Note: the PDK is modified. The flow below ran on ASAP7 with modified .lib files, in which the cells' delays, pin capacitances and power were randomly rescaled. The results are therefore not those of the original ASAP7. The other PDK files (.lef, .gds, wire RC) are unchanged.

`src/rtl/sc_screen_select_gen.sv`:
```
// Screen-content select/data producer: blank -> flash -> random LFSR rows -> blink -> blank.
// Define SC_SCREENSEL_PAUSE_EN to add a pause input that freezes the RUN pattern.
module sc_screen_select_gen #(
  parameter int unsigned SELECTWIDTH     = 8,
  parameter int unsigned FLASH_TICKS     = 4,
  parameter int unsigned RAND_PERIOD     = 2,
  parameter int unsigned GAMEOVER_BLINKS = 6,
  parameter logic [7:0]  LFSR_SEED       = 8'h01
) (
  input  logic                   SC_SCREENSEL_CLOCK_50,
  input  logic                   SC_SCREENSEL_RESET_InHigh,
  input  logic                   SC_SCREENSEL_tick_InHigh,
  input  logic                   SC_SCREENSEL_start_InHigh,
  input  logic                   SC_SCREENSEL_crash_InHigh,
`ifdef SC_SCREENSEL_PAUSE_EN
  input  logic                   SC_SCREENSEL_pause_InHigh,
`endif
  output logic [SELECTWIDTH-1:0] SC_SCREENSEL_select_OutBUS,
  output logic [SELECTWIDTH-1:0] SC_SCREENSEL_data_OutBUS,
  output logic                   SC_SCREENSEL_newdata_OutHigh,
  output logic [1:0]             SC_SCREENSEL_state_OutBUS
);

  localparam logic [1:0] StClear    = 2'd0;
  localparam logic [1:0] StFlash    = 2'd1;
  localparam logic [1:0] StRun      = 2'd2;
  localparam logic [1:0] StGameover = 2'd3;

  localparam logic [7:0] FlashLast = 8'(FLASH_TICKS - 1);
  localparam logic [7:0] RandLast  = 8'(RAND_PERIOD - 1);
  localparam logic [7:0] BlinkLast = 8'(GAMEOVER_BLINKS - 1);
  // A zero seed would lock the LFSR in its dead state.
  localparam logic [7:0] SeedEff   = (LFSR_SEED == 8'h00) ? 8'h01 : LFSR_SEED;

  logic [1:0] r_state, w_state;
  logic [7:0] r_cnt, w_cnt;
  logic [7:0] r_lfsr, w_lfsr;
  logic [1:0] r_select, w_select;
  logic       r_newdata, w_newdata;
  logic       w_run_tick;

`ifdef SC_SCREENSEL_PAUSE_EN
  assign w_run_tick = SC_SCREENSEL_tick_InHigh & ~SC_SCREENSEL_pause_InHigh;
`else
  assign w_run_tick = SC_SCREENSEL_tick_InHigh;
`endif

  always_comb begin
    w_state   = r_state;
    w_cnt     = r_cnt;
    w_lfsr    = r_lfsr;
    w_select  = r_select;
    w_newdata = 1'b0;
    case (r_state)
      StClear: begin
        w_select = 2'd0;
        if (SC_SCREENSEL_start_InHigh) begin
          w_state  = StFlash;
          w_lfsr   = SeedEff;
          w_cnt    = 8'd0;
          w_select = 2'd1;
        end
      end
      StFlash: begin
        if (SC_SCREENSEL_crash_InHigh) begin
          w_state  = StGameover;
          w_cnt    = 8'd0;
          w_select = 2'd1;
        end else if (SC_SCREENSEL_tick_InHigh) begin
          if (r_cnt == FlashLast) begin
            w_state  = StRun;
            w_cnt    = 8'd0;
            w_select = 2'd2;
          end else begin
            w_cnt = r_cnt + 8'd1;
          end
        end
      end
      StRun: begin
        if (SC_SCREENSEL_crash_InHigh) begin
          w_state  = StGameover;
          w_cnt    = 8'd0;
          w_select = 2'd1;
        end else if (w_run_tick) begin
          if (r_cnt == RandLast) begin
            w_lfsr    = {r_lfsr[6:0], r_lfsr[7] ^ r_lfsr[5] ^ r_lfsr[4] ^ r_lfsr[3]};
            w_cnt     = 8'd0;
            w_newdata = 1'b1;
          end else begin
            w_cnt = r_cnt + 8'd1;
          end
        end
      end
      StGameover: begin
        if (SC_SCREENSEL_tick_InHigh) begin
          if (r_cnt == BlinkLast) begin
            w_state  = StClear;
            w_cnt    = 8'd0;
            w_select = 2'd0;
          end else begin
            w_cnt    = r_cnt + 8'd1;
            w_select = {1'b0, ~r_select[0]};
          end
        end
      end
      default: begin
        w_state  = StClear;
        w_cnt    = 8'd0;
        w_select = 2'd0;
      end
    endcase
  end

  always_ff @(posedge SC_SCREENSEL_CLOCK_50 or posedge SC_SCREENSEL_RESET_InHigh) begin
    if (SC_SCREENSEL_RESET_InHigh) begin
      r_state   <= StClear;
      r_cnt     <= 8'd0;
      r_lfsr    <= 8'd0;
      r_select  <= 2'd0;
      r_newdata <= 1'b0;
    end else begin
      r_state   <= w_state;
      r_cnt     <= w_cnt;
      r_lfsr    <= w_lfsr;
      r_select  <= w_select;
      r_newdata <= w_newdata;
    end
  end

  always_comb begin
    SC_SCREENSEL_select_OutBUS      = '0;
    SC_SCREENSEL_select_OutBUS[1:0] = r_select;
    SC_SCREENSEL_data_OutBUS        = '0;
    SC_SCREENSEL_data_OutBUS[7:0]   = r_lfsr;
  end

  assign SC_SCREENSEL_newdata_OutHigh = r_newdata;
  assign SC_SCREENSEL_state_OutBUS    = r_state;

endmodule

```
`config.mk`:
```
export PLATFORM = asap7
export DESIGN_NAME = sc_screen_select_gen
export DESIGN_NICKNAME = d
export VERILOG_FILES = /design/src/rtl/sc_screen_select_gen.sv
export SDC_FILE = /design/constraint.sdc
export NUM_CORES = 1
export LEC_CHECK = 0
export BUFFER_PORTS_ARGS = -buffer_cell BUFx2_ASAP7_75t_R
export CAP_MARGIN = 30
export CORE_ASPECT_RATIO = 1.1
export CORE_UTILIZATION = 28
export CORNER = TC
export DETAILED_ROUTE_END_ITERATION = 7
export PLACE_DENSITY = 0.53
export SLEW_MARGIN = 20
export SYNTH_ARGS = -nofsm -noshare
export SYNTH_HDL_FRONTEND = slang
export SYNTH_SLANG_ARGS = --single-unit
export TC_NLDM_LIB_FILES = /design/modified/asap7sc7p5t_AO_RVT_TT_nldm_211120.lib /design/modified/asap7sc7p5t_INVBUF_RVT_TT_nldm_220122.lib /design/modified/asap7sc7p5t_OA_RVT_TT_nldm_211120.lib /design/modified/asap7sc7p5t_SIMPLE_RVT_TT_nldm_211120.lib /design/modified/asap7sc7p5t_SEQ_RVT_TT_nldm_220123.lib
```
`constraint.sdc`:
```
# times in ps, capacitances in fF
create_clock -name SC_SCREENSEL_CLOCK_50 -period 580 [get_ports SC_SCREENSEL_CLOCK_50]
set_input_delay 174 -clock SC_SCREENSEL_CLOCK_50 [delete_from_list [all_inputs] [get_ports SC_SCREENSEL_CLOCK_50]]
set_output_delay 174 -clock SC_SCREENSEL_CLOCK_50 [all_outputs]
set_load 2 [all_outputs]
```
`asap7_excerpts/config.mk`:
```
# Some lines of asap7/config.mk
# The design's config.mk overrides what is set with ?=.
export DONT_USE_CELLS          = *x1p*_ASAP7* *xp*_ASAP7*
export DONT_USE_CELLS          += SDF* ICG*
export MIN_ROUTING_LAYER       ?= M2
export MIN_CLK_ROUTING_LAYER   ?= M4
export MAX_ROUTING_LAYER       ?= M7
```
`asap7_excerpts/tech.lef`:
```
# Some lines of asap7/lef/asap7_tech_1x_201209.lef
LAYER M1
  TYPE ROUTING ;
  DIRECTION VERTICAL ;
  PITCH 0.036 ;
  WIDTH 0.018 ;
END M1
LAYER M2
  TYPE ROUTING ;
  DIRECTION HORIZONTAL ;
  WIDTH 0.018 ;
  PITCH 0.045 0.036 ;
END M2
LAYER M3
  TYPE ROUTING ;
  DIRECTION VERTICAL ;
  PITCH 0.036 ;
  WIDTH 0.018 ;
END M3
LAYER M4
  TYPE ROUTING ;
  DIRECTION HORIZONTAL ;
  PITCH 0.048 ;
  WIDTH 0.024 ;
END M4
LAYER M5
  TYPE ROUTING ;
  DIRECTION VERTICAL ;
  PITCH 0.048 ;
  WIDTH 0.024 ;
END M5
LAYER M6
  TYPE ROUTING ;
  DIRECTION HORIZONTAL ;
  PITCH 0.064 ;
  WIDTH 0.032 ;
END M6
LAYER M7
  TYPE ROUTING ;
  DIRECTION VERTICAL ;
  PITCH 0.064 ;
  WIDTH 0.032 ;
  TYPE ROUTING ;
  DIRECTION VERTICAL ;
END M7
# Some lines of asap7/lef/asap7sc7p5t_28_R_1x_220121a.lef
SITE asap7sc7p5t
  CLASS CORE ;
  SIZE 0.054 BY 0.270 ;
END asap7sc7p5t
```
`asap7_excerpts/setRC.tcl`:
```
# Some lines of asap7/setRC.tcl
# kohm/um and fF/um, for estimates until the routed wires are extracted.
set_layer_rc -layer M2 -resistance 4.62311E-02 -capacitance 1.84542E-01
set_layer_rc -layer M3 -resistance 3.63251E-02 -capacitance 1.53955E-01
set_layer_rc -layer M4 -resistance 2.03083E-02 -capacitance 1.89434E-01
set_layer_rc -layer M5 -resistance 1.93005E-02 -capacitance 1.71593E-01
set_layer_rc -layer M6 -resistance 1.18619E-02 -capacitance 1.76146E-01
set_layer_rc -layer M7 -resistance 1.25311E-02 -capacitance 1.47030E-01
set_wire_rc -signal -resistance 3.23151E-02 -capacitance 1.73323E-01
set_wire_rc -clock -resistance 5.13971E-02 -capacitance 1.44549E-01
```
`asap7_excerpts/modified/cells.lib`:
```
/* modified .lib (not the original values) */
/* An excerpt, not the whole library; the values are the modified ones that the flow read. It holds,
   for a selection of cell families, the type with the most total area after synthesis of the first
   run. Some cells of the worst setup path after layout of the first run are included. Delay tables
   are given for some arcs of that path, cut to the rows and columns near its slews and loads.
   Further tables are examples, with their first few index points only. Units and nominal
   conditions, the same in each file, are given once. Other cells, attributes and tables are
   omitted. */
/* /design/modified/asap7sc7p5t_AO_RVT_TT_nldm_211120.lib (modified) */
library (asap7sc7p5t_AO_RVT_TT_nldm_211120) {
  delay_model : table_lookup;
  capacitive_load_unit (1,ff);
  leakage_power_unit : "1pW";
  time_unit : "1ps";
  voltage_unit : "1V";
  input_threshold_pct_fall : 50;
  input_threshold_pct_rise : 50;
  nom_voltage : 0.7;
  output_threshold_pct_fall : 50;
  output_threshold_pct_rise : 50;
  slew_lower_threshold_pct_fall : 10;
  slew_lower_threshold_pct_rise : 10;
  slew_upper_threshold_pct_fall : 90;
  slew_upper_threshold_pct_rise : 90;
  lu_table_template (delay_template_7x7_x1) {
    variable_1 : input_net_transition;
    variable_2 : total_output_net_capacitance;
  }
  power_lut_template (power_template_7x7_x1) {
    variable_1 : input_transition_time;
    variable_2 : total_output_net_capacitance;
  }
  cell (AO21x1_ASAP7_75t_R) {
    area : 0.08748;
    leakage_power () {
      value : 188.066;
    }
    pin (Y) {
      direction : output;
      function : "(A1 * A2) + (B)";
      timing () {
        related_pin : "A1";
        timing_sense : positive_unate;
        timing_type : combinational;
        cell_rise (delay_template_7x7_x1) {
          index_1 ("5, 10");
          index_2 ("0.72, 1.44, 2.88");
          values ( \
            "26.7573, 32.0091, 41.5521", \
            "28.5353, 33.7845, 43.3188" \
          );
        }
      }
      internal_power () {
        related_pin : "B";
        when : "(!A1 * !A2)";
        rise_power (power_template_7x7_x1) {
          index_1 ("5, 10");
          index_2 ("0.72, 1.44, 2.88");
          values ( \
            "0.0849005, 0.0883058, 0.0910938", \
            "0.0814061, 0.0846191, 0.0875095" \
          );
        }
      }
    }
    pin (A1) {
      direction : input;
      capacitance : 0.700592;
    }
    pin (A2) {
      direction : input;
      capacitance : 0.718225;
    }
    pin (B) {
      direction : input;
      capacitance : 0.719129;
    }
  }
}
/* /design/modified/asap7sc7p5t_INVBUF_RVT_TT_nldm_220122.lib (modified) */
library (asap7sc7p5t_INVBUF_RVT_TT_nldm_211120) {
  lu_table_template (delay_template_7x7_x1) {
    variable_1 : input_net_transition;
    variable_2 : total_output_net_capacitance;
  }
  cell (BUFx2_ASAP7_75t_R) {
    area : 0.0729;
    leakage_power () {
      value : 140.519;
    }
    pin (Y) {
      direction : output;
      function : "A";
      timing () {
        related_pin : "A";
        timing_sense : positive_unate;
        timing_type : combinational;
        cell_rise (delay_template_7x7_x1) {
          index_1 ("10, 20, 40");
          index_2 ("1.44, 2.88");
          values ( \
            "33.8994, 39.7797", \
            "39.7518, 45.6718", \
            "49.4561, 55.5616" \
          );
        }
      }
    }
    pin (A) {
      direction : input;
      capacitance : 0.507565;
    }
  }
  cell (BUFx3_ASAP7_75t_R) {
    area : 0.08748;
    pin (Y) {
      direction : output;
      function : "A";
      timing () {
        related_pin : "A";
        timing_sense : positive_unate;
        timing_type : combinational;
        cell_fall (delay_template_7x7_x1) {
          index_1 ("40, 80, 160");
          index_2 ("1.44, 2.88, 5.76, 11.52");
          values ( \
            "50.5292, 54.6981, 61.608, 73.5964", \
            "65.8756, 70.3606, 77.6736, 90.0721", \
            "86.8565, 91.9595, 99.879, 112.756" \
          );
        }
      }
    }
    pin (A) {
      direction : input;
      capacitance : 0.59811;
    }
  }
  cell (INVx1_ASAP7_75t_R) {
    area : 0.04374;
    leakage_power () {
      value : 69.0644;
    }
    pin (Y) {
      direction : output;
      function : "!A";
    }
    pin (A) {
      direction : input;
      capacitance : 0.886497;
    }
  }
  cell (INVx6_ASAP7_75t_R) {
    area : 0.11664;
    pin (Y) {
      direction : output;
      function : "!A";
      timing () {
        related_pin : "A";
        timing_sense : negative_unate;
        timing_type : combinational;
        cell_rise (delay_template_7x7_x1) {
          index_1 ("10, 20, 40");
          index_2 ("5.76, 11.52");
          values ( \
            "17.5449, 24.7189", \
            "23.3503, 31.6042", \
            "31.3576, 42.7644" \
          );
        }
      }
    }
    pin (A) {
      direction : input;
      capacitance : 4.97989;
    }
  }
}
/* /design/modified/asap7sc7p5t_OA_RVT_TT_nldm_211120.lib (modified) */
library (asap7sc7p5t_OA_RVT_TT_nldm_211120) {
  lu_table_template (delay_template_7x7_x1) {
    variable_1 : input_net_transition;
    variable_2 : total_output_net_capacitance;
  }
  cell (OAI21x1_ASAP7_75t_R) {
    area : 0.11664;
    leakage_power () {
      value : 208.727;
    }
    pin (Y) {
      direction : output;
      function : "(!A1 * !A2) + (!B)";
      timing () {
        related_pin : "A1";
        timing_sense : negative_unate;
        timing_type : combinational;
        cell_rise (delay_template_7x7_x1) {
          index_1 ("5, 10, 20");
          index_2 ("0.72, 1.44, 2.88");
          values ( \
            "16.6339, 21.2221, 30.3279", \
            "19.0762, 23.7105, 32.8738", \
            "24.1423, 29.017, 38.2122" \
          );
        }
      }
    }
    pin (A1) {
      direction : input;
      capacitance : 1.346;
    }
    pin (A2) {
      direction : input;
      capacitance : 1.15252;
    }
    pin (B) {
      direction : input;
      capacitance : 1.51333;
    }
  }
}
/* /design/modified/asap7sc7p5t_SIMPLE_RVT_TT_nldm_211120.lib (modified) */
library (asap7sc7p5t_SIMPLE_RVT_TT_nldm_211120) {
  lu_table_template (delay_template_7x7_x1) {
    variable_1 : input_net_transition;
    variable_2 : total_output_net_capacitance;
  }
  power_lut_template (power_template_7x7_x1) {
    variable_1 : input_transition_time;
    variable_2 : total_output_net_capacitance;
  }
  cell (AND3x1_ASAP7_75t_R) {
    area : 0.08748;
    leakage_power () {
      value : 158.193;
    }
    pin (Y) {
      direction : output;
      function : "(A * B * C)";
      timing () {
        related_pin : "A";
        timing_sense : positive_unate;
        timing_type : combinational;
        cell_rise (delay_template_7x7_x1) {
          index_1 ("5, 10");
          index_2 ("0.72, 1.44, 2.88");
          values ( \
            "31.9787, 37.501, 46.9451", \
            "33.8705, 39.4619, 48.7976" \
          );
        }
      }
      internal_power () {
        related_pin : "C";
        rise_power (power_template_7x7_x1) {
          index_1 ("5, 10");
          index_2 ("0.72, 1.44, 2.88");
          values ( \
            "0.0788428, 0.0822821, 0.0859786", \
            "0.0762502, 0.0795318, 0.0832505" \
          );
        }
      }
    }
    pin (A) {
      direction : input;
      capacitance : 0.802067;
    }
    pin (B) {
      direction : input;
      capacitance : 0.7521;
    }
    pin (C) {
      direction : input;
      capacitance : 0.751114;
    }
  }
  cell (MAJx2_ASAP7_75t_R) {
    area : 0.13122;
    leakage_power () {
      value : 222.204;
    }
    pin (Y) {
      direction : output;
      function : "(A * B) + (A * C) + (B * C)";
      timing () {
        related_pin : "A";
        timing_sense : positive_unate;
        timing_type : combinational;
        cell_rise (delay_template_7x7_x1) {
          index_1 ("5, 10");
          index_2 ("1.44, 2.88, 5.76");
          values ( \
            "22.4607, 26.4463, 33.2135", \
            "23.9896, 27.9673, 34.7342" \
          );
        }
      }
    }
    pin (A) {
      direction : input;
      capacitance : 0.603594;
    }
    pin (B) {
      direction : input;
      capacitance : 1.13899;
    }
    pin (C) {
      direction : input;
      capacitance : 0.9686;
    }
  }
  cell (NAND2x1_ASAP7_75t_R) {
    area : 0.08748;
    leakage_power () {
      value : 150.539;
    }
    pin (Y) {
      direction : output;
      function : "(!A) + (!B)";
      timing () {
        related_pin : "A";
        timing_sense : negative_unate;
        timing_type : combinational;
        cell_rise (delay_template_7x7_x1) {
          index_1 ("5, 10, 20");
          index_2 ("0.72, 1.44, 2.88");
          values ( \
            "17.3298, 22.28, 31.9351", \
            "20.1945, 25.3072, 34.9301", \
            "26.3037, 31.32, 41.0621" \
          );
        }
      }
    }
    pin (A) {
      direction : input;
      capacitance : 1.0793;
    }
    pin (B) {
      direction : input;
      capacitance : 1.07946;
    }
  }
  cell (NOR2x1_ASAP7_75t_R) {
    area : 0.08748;
    leakage_power () {
      value : 96.8341;
    }
    pin (Y) {
      direction : output;
      function : "(!A * !B)";
      timing () {
        related_pin : "A";
        timing_sense : negative_unate;
        timing_type : combinational;
        cell_rise (delay_template_7x7_x1) {
          index_1 ("5, 10");
          index_2 ("0.72, 1.44");
          values ( \
            "9.59102, 12.4904", \
            "11.1448, 14.0671" \
          );
        }
      }
    }
    pin (A) {
      direction : input;
      capacitance : 1.23167;
    }
    pin (B) {
      direction : input;
      capacitance : 1.25113;
    }
  }
  cell (OR3x1_ASAP7_75t_R) {
    area : 0.08748;
    leakage_power () {
      value : 95.8229;
    }
    pin (Y) {
      direction : output;
      function : "(A) + (B) + (C)";
      timing () {
        related_pin : "A";
        timing_sense : positive_unate;
        timing_type : combinational;
        cell_rise (delay_template_7x7_x1) {
          index_1 ("5, 10");
          index_2 ("0.72, 1.44, 2.88");
          values ( \
            "16.6309, 20.4562, 27.7259", \
            "18.7255, 22.5436, 29.8248" \
          );
        }
      }
    }
    pin (A) {
      direction : input;
      capacitance : 0.544188;
    }
    pin (B) {
      direction : input;
      capacitance : 0.508817;
    }
    pin (C) {
      direction : input;
      capacitance : 0.50908;
    }
  }
  cell (TIEHIx1_ASAP7_75t_R) {
    area : 0.04374;
    leakage_power () {
      value : 1.26264;
    }
    pin (H) {
      direction : output;
      function : "1";
    }
  }
  cell (XNOR2x2_ASAP7_75t_R) {
    area : 0.16038;
    leakage_power () {
      value : 368.998;
    }
    pin (Y) {
      direction : output;
      function : "(A * B) + (!A * !B)";
      timing () {
        related_pin : "A";
        timing_sense : positive_unate;
        timing_type : combinational;
        when : "B";
        cell_rise (delay_template_7x7_x1) {
          index_1 ("5, 10, 20");
          index_2 ("1.44, 2.88");
          values ( \
            "27.2598, 31.8603", \
            "28.6971, 33.297", \
            "31.4956, 36.0803" \
          );
        }
      }
    }
    pin (A) {
      direction : input;
      capacitance : 1.13801;
    }
    pin (B) {
      direction : input;
      capacitance : 1.10021;
    }
  }
}
/* /design/modified/asap7sc7p5t_SEQ_RVT_TT_nldm_220123.lib (modified) */
library (asap7sc7p5t_SEQ_RVT_TT_nldm_220123) {
  lu_table_template (delay_template_7x7) {
    variable_1 : input_net_transition;
    variable_2 : total_output_net_capacitance;
  }
  power_lut_template (passive_power_template_7x1) {
    variable_1 : input_transition_time;
  }
  cell (DFFASRHQNx1_ASAP7_75t_R) {
    area : 0.37908;
    leakage_power () {
      value : 412.634;
    }
    pin (QN) {
      direction : output;
      function : "IQN";
      timing () {
        related_pin : "CLK";
        timing_sense : non_unate;
        timing_type : rising_edge;
        cell_fall (delay_template_7x7) {
          index_1 ("20, 40, 80, 160");
          index_2 ("2.88, 5.76, 11.52");
          values ( \
            "86.7674, 102.885, 128.831", \
            "93.5687, 109.691, 135.655", \
            "103.434, 119.561, 145.529", \
            "116.885, 133.013, 158.959" \
          );
        }
      }
    }
    pin (CLK) {
      direction : input;
      capacitance : 0.476786;
      internal_power () {
        when : "(!D * !RESETN * !SETN * !QN)";
        rise_power (passive_power_template_7x1) {
          index_1 ("5, 10, 20");
          values ( \
            "0.226962, 0.224492, 0.220344" \
          );
        }
      }
    }
    pin (D) {
      direction : input;
      capacitance : 0.578529;
    }
    pin (RESETN) {
      direction : input;
      capacitance : 0.761984;
    }
    pin (SETN) {
      direction : input;
      capacitance : 1.11183;
    }
    ff (IQN,IQNN) {
      clear : "!SETN";
      clocked_on : "CLK";
      next_state : "!D";
      preset : "!RESETN";
    }
  }
}
```
The following results are with the modified .lib, not the original.
# Cells and area after synthesis of the first run, for the excerpt's cell types
# lib_cell n total_area_um2
set synth_cells_by_type {}
lappend synth_cells_by_type {DFFASRHQNx1 21 7.961}
lappend synth_cells_by_type {AND3x1 10 0.875}
lappend synth_cells_by_type {AO21x1 8 0.700}
lappend synth_cells_by_type {INVx1 16 0.700}
lappend synth_cells_by_type {OR3x1 7 0.612}
lappend synth_cells_by_type {OAI21x1 5 0.583}
lappend synth_cells_by_type {XNOR2x2 3 0.481}
lappend synth_cells_by_type {BUFx2 6 0.437}
lappend synth_cells_by_type {NAND2x1 5 0.437}
lappend synth_cells_by_type {NOR2x1 3 0.262}
lappend synth_cells_by_type {BUFx3 2 0.175}
lappend synth_cells_by_type {MAJx2 1 0.131}
lappend synth_cells_by_type {INVx6 1 0.117}
lappend synth_cells_by_type {TIEHIx1 1 0.044}
lappend synth_cells_by_type {{types not in the excerpt (23)} 45 5.424}
lappend synth_cells_by_type {total 134 18.939}

# Slew, load and delay along the final worst setup path of the first run
# Loads are pin plus wire capacitance. Wire resistance can move a delay away from a plain table lookup.
dict set report layout_launch {
  kind {reg2out}
  launch_clock_arrival_ps 92.3
}
# lib_cell arc edge_in_out input_wire_delay_ps in_slew_ps load_fF arc_delay_ps
set layout_path_arcs {}
lappend layout_path_arcs {DFFASRHQNx1 CLK->QN rise->fall 0.0 75.2 9.35 133.6}
lappend layout_path_arcs {BUFx3 A->Y fall->fall 0.6 101.0 5.64 83.1}
lappend layout_path_arcs {INVx6 A->Y fall->rise 0.2 36.6 4.37 27.2}
lappend layout_path_arcs {BUFx2 A->Y rise->rise 0.5 29.9 2.18 47.6}
dict set report layout_capture {
  t_arrival_ps 385.4
  required_ps 406.0
  path_slack_ps 20.6
}

The following results are with the modified .lib, not the original.
==> impl_results.md, run 1 <==
- Fin. max-slew vios: 0
- Syn-to-layout area delta: 19.79%
- Dominant register cell in the synthesized netlist: DFFASRHQNx1
- Largest net degree at the start of global routing: 22
- Vias in the first global route: 1196
- HP Start: r_select[0]
- Grt total ovfl: 0
- Fin nets: 179
- CP arrival: 385 ps
- Outcome: finished, final reports clean
- DPL Wire Length: 272.5 um
- Post-layout min period: 559.4 ps
- IO Port Bufs: 17
- Setup Viol. Count Final: 0
- Synth cell types: 37
- DRT Wirelength: 355 um
- Ant diodes: 0
- # H-tree levels: 1
- CTS sink cnt: 21
- RSZ-0062 raised after global routing: no
- Synthesized area: 18.94 um2
- Worst hold path class: reg2reg
- Post-synth top area share: 0.4203
- Residual DRC count: 0
- #FFs+latches synth: 21
- Die width: 9.841 um
- P_int: 0.06970 mW
- Peak VDD IR: 0.001604 V
- 1st-iter DRT viols: 28
- Clock power frac: 0.111
- Relative slew slack: 0.6291
- Ys async rst share: 1.000
- Sw Pwr: 0.09083 mW
- Via count: 1349
- Layout fillers: 337
- Combinational share of power: 0.587
- Worst-path cell chain: BUFx3 -> INVx6 -> BUFx2
- Part of the power in registers: 0.302
- CTS tree: done
- Reg2reg start: SC_SCREENSEL_state_OutBUS[0]
- Post-Syn Instances: 134
- CP max FO: 9
- Multi-input gate area: 8.967 um2
- Pwr Density: 7077 mW/mm2
- Clk Latency, worst-skew pair: 93 ps
- Setup CP Type: reg2out
- Post-DR wirelength/cell: 1.511 um
- Least-Margin Pin Slew: 118.7 ps
- Register area: 7.961 um2
- P_leak: 21.36 nW
- Final period utilization: 0.9644
- Die Area: 104.6 um2
- Startpoint type of the worst setup path: flop
- Die Height: 10.63 um
- Clock Skew: 11.12 ps
- Clock Path Buffers: 2
- Post-route ant nets: 0
- Total CTS buffers: 3
- Core Area: 65.09 um2
- Post-route setup slack: 20.65 ps
- Critical Path RT: 406 ps
- Final hold vios: 0
- Sw frac: 0.5658
- Routed vias/inst: 5.740
- Synth area leader: DFFASRHQNx1
- Clk slew on worst S/H paths: 75 ps
- GP Congestion: 0.5112
- Syn. warnings: 1
- First-pass GRT wire length: 573 um
- Tot GR Track Use: 0.04298
- Fin Setup TNS: 0 ps
- Syn avg cell area: 0.1413 um2
- Max_cap viols: 0
- Synth top area cells: DFFASRHQNx1 (42%), AND3x1 (4.6%), AO21x1 (3.7%), INVx1 (3.7%), OR3x1 (3.2%)
- Post-placement setup slack: 75.42 ps
- Row count: 31
- Worst setup path start: SC_SCREENSEL_state_OutBUS[0]
- CP max stage cell: DFFASRHQNx1
- IO Pins: 24
- Starting Density: 0.2910
- Drt first pass iters: 2
- Share of cells above drive strength 1: 0.3064
- Most numerous cell in the Yosys netlist: DFFASRHQNx1
- Commonest cells post-synth: DFFASRHQNx1 (21), INVx1 (16), AND3x1 (10), AO21x1 (8), OR3x1 (7)
- Crit end category: output pin
- CP peak stage delay: 134 ps
- Fmax: 1.788 GHz
- Register area share after synthesis: 0.4203
- Clock root cell: BUFx2
[sequential cells by signal (all words and copies together), names as in the netlist]
signal and flops:
SC_SCREENSEL_newdata_OutHigh 1, r_cnt 8, SC_SCREENSEL_state_OutBUS 2, SC_SCREENSEL_data_OutBUS 8, r_select 2
[power groups by stage]
stage	sequential, mW	combinational (mW)	clock (mW)
3_3_place_gp	0.0545	0.0890	0
3_5_place_dp	0.0545	0.0887	0
4_1_cts	0.0486	0.0950	0.0185
2_1_floorplan	0.0444	0.0882	0
6_report	0.0485	0.0942	0.0178
5_1_grt	0.0493	0.0998	0.0196
[path summary, 6_finish.rpt]
kind	depth (start not counted)	slack [ps]	end
worst min-delay path	1	92	r_select[0]
max in group asynchronous	3	398	r_cnt[2]
worst max-delay path	3	21	SC_SCREENSEL_state_OutBUS[0]
min in group asynchronous	3	140	SC_SCREENSEL_data_OutBUS[3]
worst max register to register	6	102	SC_SCREENSEL_data_OutBUS[2]
worst min register to register	1	92	r_select[0]
[per-layer routing]
| metal | wire [um] | track usage | up-vias |
|---|---|---|---|
| M6 | 0 | 0 | 0 |
| M2 | 147 | 0.09610 | 747 |
| M4 | 23 | 0.01389 | 12 |
| M1 | - | - | 511 |
| M5 | 11 | 0.01431 | 0 |
| M3 | 173 | 0.08484 | 79 |
| M7 | 0 | 0 | - |
[per-stage QoR]
| stage | instance area [um2] | power (mW) | utilization | hold WS [ps] | instances |
|---|---|---|---|---|---|
| after floorplan | 20.03 | 0.1326 | - | 86.85 | 159 |
| after global placement | 22.32 | 0.1435 | 0.3430 | 93.33 | 230 |
| after detailed placement | 22.32 | 0.1432 | 0.3430 | 92.80 | 230 |
| after CTS | 22.69 | 0.1621 | 0.3486 | 91.87 | 235 |
| after global routing | 22.69 | 0.1688 | 0.3486 | 96.18 | 235 |
| final | 22.69 | 0.1605 | 0.3486 | 92.38 | 235 |
[placed cells by master (no fill, tap or decap), types with 3 or more instances in the layout]
cell type	count
DFFASRHQNx1	21
TIEHIx1	21
BUFx2	20
INVx1	16
AND3x1	10
AO21x1	8
OR3x1	7
TIELOx1	6
OAI21x1	5
AND2x2	5
NAND2x1	5
AO32x1	4
OA21x2	4
BUFx3	4
NOR2x1	3
OAI22x1	3
AND4x1	3
AOI21x1	3
XOR2x2	3
XNOR2x2	3
[cells by family (layout without fill, tap and decap cells)]
kind of cell / after synthesis / after routing / synth area share
AND/OR/NAND/NOR: 44 / 44 / 0.2333
AO/OA/AOI/OAI: 31 / 31 / 0.1824
buffers and inverters: 29 / 43 / 0.1016
flip-flops: 21 / 21 / 0.4203
XOR/XNOR: 6 / 6 / 0.05081
other: 2 / 27 / 0.004619
adder cells (fa/ha/maj): 1 / 1 / 0.006928
[cell type report]
| cell class | count | area share |
|---|---|---|
| inverters | 18 | 0.03985 |
| repair buffers | 21 | 0.07005 |
| tie cells | 27 | 0.05206 |
| multi-input cells | 82 | 0.3952 |
| clock buffers | 3 | 0.009640 |
| well taps | 62 | 0.07969 |
| clock inverters | 1 | 0.002571 |
| flip-flops and latches | 21 | 0.3509 |
[repair_timing]
item,4_1_cts,5_1_grt
endpoints found under the hold margin,0,0
setup buffers,1,0
endpoints found under the setup margin,1,0
hold buffers,0,0
resized for setup,0,0
[worst max-delay path: cells and delay by family (launching register included)]
family / cells / cell delay [ps]
DFF: 1 / 134
buffers and inverters: 3 / 158
(Power assumes the default switching activity.)
==> inputs of run 2 (changes only) <==
clock period = 660 ps   (was 580 ps; I/O delays follow)
The following results are with the modified .lib, not the original.
==> impl_results.md, run 2 (synthesized netlist as in run 1, its figures left out) <==
- Post-layout min period: 586.2 ps
- Hold Buf Count CTS: 0
- Drt first pass iters: 2
- CTS tree: done
- Post-route ant nets: 0
- P_leak: 21.24 nW
- Setup CP Type: reg2out
- Post-placement setup slack: 132.0 ps
- Share of cells above drive strength 1: 0.3023
- Die Area: 104.6 um2
- Die Height: 10.63 um
- Routed vias/inst: 5.744
- Fin util: 0.3472
- Clock Skew: 9.267 ps
- Fmax: 1.706 GHz
- Clk Latency, worst-skew pair: 92 ps
- Max_cap viols: 0
- IO Port Bufs: 17
- Post-cts sizing count: 0
- Largest net degree at the start of global routing: 22
- Clock root cell: BUFx2
- Total CTS buffers: 3
- Outcome: finished, final reports clean
- RSZ-0062 raised after global routing: no
- DRT Wirelength: 348 um
- Grt total ovfl: 0
- Dpl cells: 230
- Vias in the first global route: 1185
- Crit end category: output pin
- Layout fillers: 347
- Post-DR wirelength/cell: 1.487 um
- Peak VDD IR: 0.001102 V
- Final period utilization: 0.8882
- Starting Density: 0.2910
- Row count: 31
- First-pass GRT wire length: 556 um
- Critical Path RT: 462 ps
- Finished Layout Cells: 234
- Clock Path Buffers: 2
- Multi-input gate area: 8.967 um2
- Clk slew on worst S/H paths: 73 ps
- Syn-to-layout area delta: 19.33%
- Die width: 9.841 um
- Pwr Density: 6222 mW/mm2
- Tot GR Track Use: 0.04154
- DPL Wire Length: 270.1 um
- Least-Margin Pin Slew: 174.9 ps
- GP Congestion: 0.5034
- Via count: 1344
- Post-CTS setup buffer count: 0
- Worst hold path class: reg2reg
- Fin nets: 178
- Setup Viol. Count Final: 0
- Residual DRC count: 0
- CTS sink cnt: 21
- Fin Setup TNS: 0 ps
- Post-route setup slack: 73.80 ps
- CP arrival: 388 ps
- Relative slew slack: 0.4534
- IO Pins: 24
- Most frequent cells in the layout: DFFASRHQNx1 (21), TIEHIx1 (21), BUFx2 (20), INVx1 (16), AND3x1 (10)
- 1st-iter DRT viols: 28
- Register area: 7.961 um2
- Final hold vios: 0
- Core Area: 65.09 um2
- CP max FO: 8
- Fin. max-slew vios: 0
- Ant diodes: 0
- Startpoint type of the worst setup path: flop
- # H-tree levels: 1
-- run 2: changes by cell type in the layout (fill, tap and decap cells not counted) --
cell   before  now
BUFx3       4    3
-- run 2: worst paths after layout --
| kind | startpoint | to | slack (ps) | depth (start not counted) |
|---|---|---|---|---|
| setup / recovery | SC_SCREENSEL_state_OutBUS[1] | SC_SCREENSEL_state_OutBUS[1] | 74 | 2 |
| hold / removal | r_select[0] | r_select[0] | 88 | 1 |
| setup reg to reg | SC_SCREENSEL_state_OutBUS[1] | r_cnt[4] | 155 | 6 |
| hold reg to reg | r_select[0] | r_select[0] | 88 | 1 |
| max in group asynchronous | SC_SCREENSEL_RESET_InHigh | r_cnt[3] | 457 | 3 |
| min in group asynchronous | SC_SCREENSEL_RESET_InHigh | SC_SCREENSEL_data_OutBUS[7] | 164 | 3 |
-- run 2: where the power goes --
part / switching [mW] / internal (mW) / leakage, nW
Clock: 0.0127 / 0.00296 / 0.280
Sequential: 0.0159 / 0.0308 / 4.56
Combinational: 0.0509 / 0.0274 / 16.4
-- run 2: cell type report --
class | count | share of cell area
Multi-Input combinational cell | 82 | 0.3968
Sequential cell | 21 | 0.3523
Tap cell | 62 | 0.08000
Timing Repair Buffer | 20 | 0.06645
Tie cell | 27 | 0.05226
Inverter | 18 | 0.04000
Clock buffer | 3 | 0.009677
Clock inverter | 1 | 0.002581
-- run 2: critical path: stages (launching register included) --
cell and delay (ps):
DFFASRHQNx1 128, INVx1 92, BUFx2 73
-- run 2: stage by stage --
step / instance area (um2) / hold slack (ps) / power (mW)
2_1_floorplan: 20.03 / 86.85 / 0.1165
3_3_place_gp: 22.32 / 91.48 / 0.1264
3_5_place_dp: 22.32 / 91.30 / 0.1262
4_1_cts: 22.60 / 89.79 / 0.1419
5_1_grt: 22.60 / 94.24 / 0.1475
6_report: 22.60 / 88.13 / 0.1406
-- run 2: metal layers --
layer | wire, um | vias to the layer above | global-route usage
M6 | 0 | 0 | 0
M1 | - | 509 | -
M3 | 172 | 60 | 0.08062
M4 | 19 | 15 | 0.01119
M5 | 13 | 0 | 0.01554
M2 | 141 | 760 | 0.09499
M7 | 0 | - | 0
==> inputs of run 3 (changes only) <==
CTS_BUF_LIST = BUFx8_ASAP7_75t_R   (was not set)
The following results are with the modified .lib, not the original.
==> impl_results.md, run 3 (synthesized netlist as in run 1, its figures left out) <==
- Outcome: finished, final reports clean
- Routed vias/inst: 5.611
- Row count: 31
- Final Instance Area: 22.91 um2
- 1st-iter DRT viols: 35
- HP Start: r_select[0]
- Top routing layer used: M5
- Syn-to-layout area delta: 20.94%
- Fmax: 1.759 GHz
- Grt total ovfl: 0
- CP max FO: 8
- Peak VDD IR: 0.001183 V
- Total CTS buffers: 3
- Hold EP: r_select[0]
- Startpoint type of the worst setup path: flop
- Fin util: 0.3519
- Worst hold path class: reg2reg
- Critical Path RT: 462 ps
- Fin Setup TNS: 0 ps
- Drt first pass iters: 3
- R2R depth: 6
- Tot GR Track Use: 0.04154
- Placed cell area: 22.32 um2
- Ant diodes: 0
- DRT Wirelength: 345 um
- P_leak: 21.77 nW
- Final hold vios: 0
- Worst setup path start: SC_SCREENSEL_state_OutBUS[1]
- # H-tree levels: 1
- CTS tree: done
- Die Area: 104.6 um2
- Hold Buf Count CTS: 0
- CP arrival: 371 ps
- Post-DR wirelength/cell: 1.474 um
- Post-cts sizing count: 0
- IO Port Bufs: 17
- Via count: 1313
- Routed length on M4: 19 um
- Clock Skew: 3.656 ps
- GP Congestion: 0.5034
- Clk slew on worst S/H paths: 29 ps
- Least-Margin Pin Slew: 173.9 ps
- Share of cells above drive strength 1: 0.3023
- Largest net degree at the start of global routing: 22
- Vias in the first global route: 1188
- RSZ-0062 raised after global routing: no
- Most frequent cells in the layout: DFFASRHQNx1 (21), TIEHIx1 (21), BUFx2 (17), INVx1 (16), AND3x1 (10)
- First-pass GRT wire length: 555 um
- Fin. max-slew vios: 0
- Residual DRC count: 0
- Reg2reg start: SC_SCREENSEL_state_OutBUS[1]
- Starting Density: 0.2910
- Clock Path Buffers: 2
- CP peak stage delay: 117 ps
- Worst-path cell chain: INVx1 -> BUFx2
- CTS sink cnt: 21
- Clk Latency, worst-skew pair: 85 ps
- Die width: 9.841 um
- Setup CP Type: reg2out
- Pwr Density: 6418 mW/mm2
- Setup Viol. Count Final: 0
- DPL Wire Length: 270.1 um
- IO Pins: 24
- Post-route ant nets: 0
- Reg2reg end: r_cnt[4]
- Clock root cell: BUFx8
- Die Height: 10.63 um
- Max_cap viols: 0
- Relative slew slack: 0.4566
- Final period utilization: 0.8614
- Post-layout min period: 568.5 ps
- CP max stage cell: DFFASRHQNx1
- Core Area: 65.09 um2
- Crit end category: output pin
- WHS Path Cells: 1
- M3 WL: 171 um
- Fin nets: 178
- R2r setup slk: 168 ps
- DRT M2 WL: 141 um
- Post-CTS setup buffer count: 0
[run 3: changes by cell type in the layout (fill, tap and decap cells not counted)]
cell,delta
BUFx8,+3
BUFx2,-3
[run 3: per-layer routing]
layer	vias up	GRT usage
M6	0	0
M5	0	0.01554
M2	727	0.09429
M7	-	0
M1	509	-
M3	62	0.08031
M4	15	0.01235
[run 3: final cells by class]
type,instances,area (um2)
fillers,345,42.18
multi-input cells,82,8.967
flip-flops and latches,21,7.961
well taps,62,1.808
repair buffers,20,1.502
tie cells,27,1.181
inverters,18,0.9040
clock buffers,3,0.5249
clock inverters,1,0.05832
[run 3: where the power goes]
group | switching (mW) | total, mW | internal [mW]
clock | 0.0129 | 0.0221 | 0.00916
sequential | 0.0159 | 0.0468 | 0.0309
combinational | 0.0508 | 0.0781 | 0.0274
total | 0.0796 | 0.147 | 0.0674
[run 3: worst max-delay path by stage]
stage	to	slack (ps)	depth (start not counted)
2_1_floorplan	SC_SCREENSEL_state_OutBUS[1]	160	6
3_3_place_gp	SC_SCREENSEL_state_OutBUS[1]	134	6
3_5_place_dp	SC_SCREENSEL_state_OutBUS[1]	132	6
4_1_cts	SC_SCREENSEL_state_OutBUS[1]	90	2
5_1_grt	SC_SCREENSEL_state_OutBUS[1]	78	2
6_report	SC_SCREENSEL_state_OutBUS[1]	91	2
[run 3: worst max-delay path: cells and delay by family (launching register included)]
kind                   cells  cell delay [ps]
buffers and inverters      2              166
DFF                        1              117
[run 3: through the flow]
step | setup WS, ps | total power [mW] | hold slack, ps | cells
after floorplan | 159.9 | 0.1165 | 86.85 | 159
after global placement | 134.1 | 0.1264 | 91.48 | 230
after detailed placement | 132.0 | 0.1262 | 91.30 | 230
after CTS | 90.17 | 0.1484 | 90.34 | 234
after global routing | 77.99 | 0.1542 | 94.39 | 234
final | 91.46 | 0.1470 | 89.19 | 234
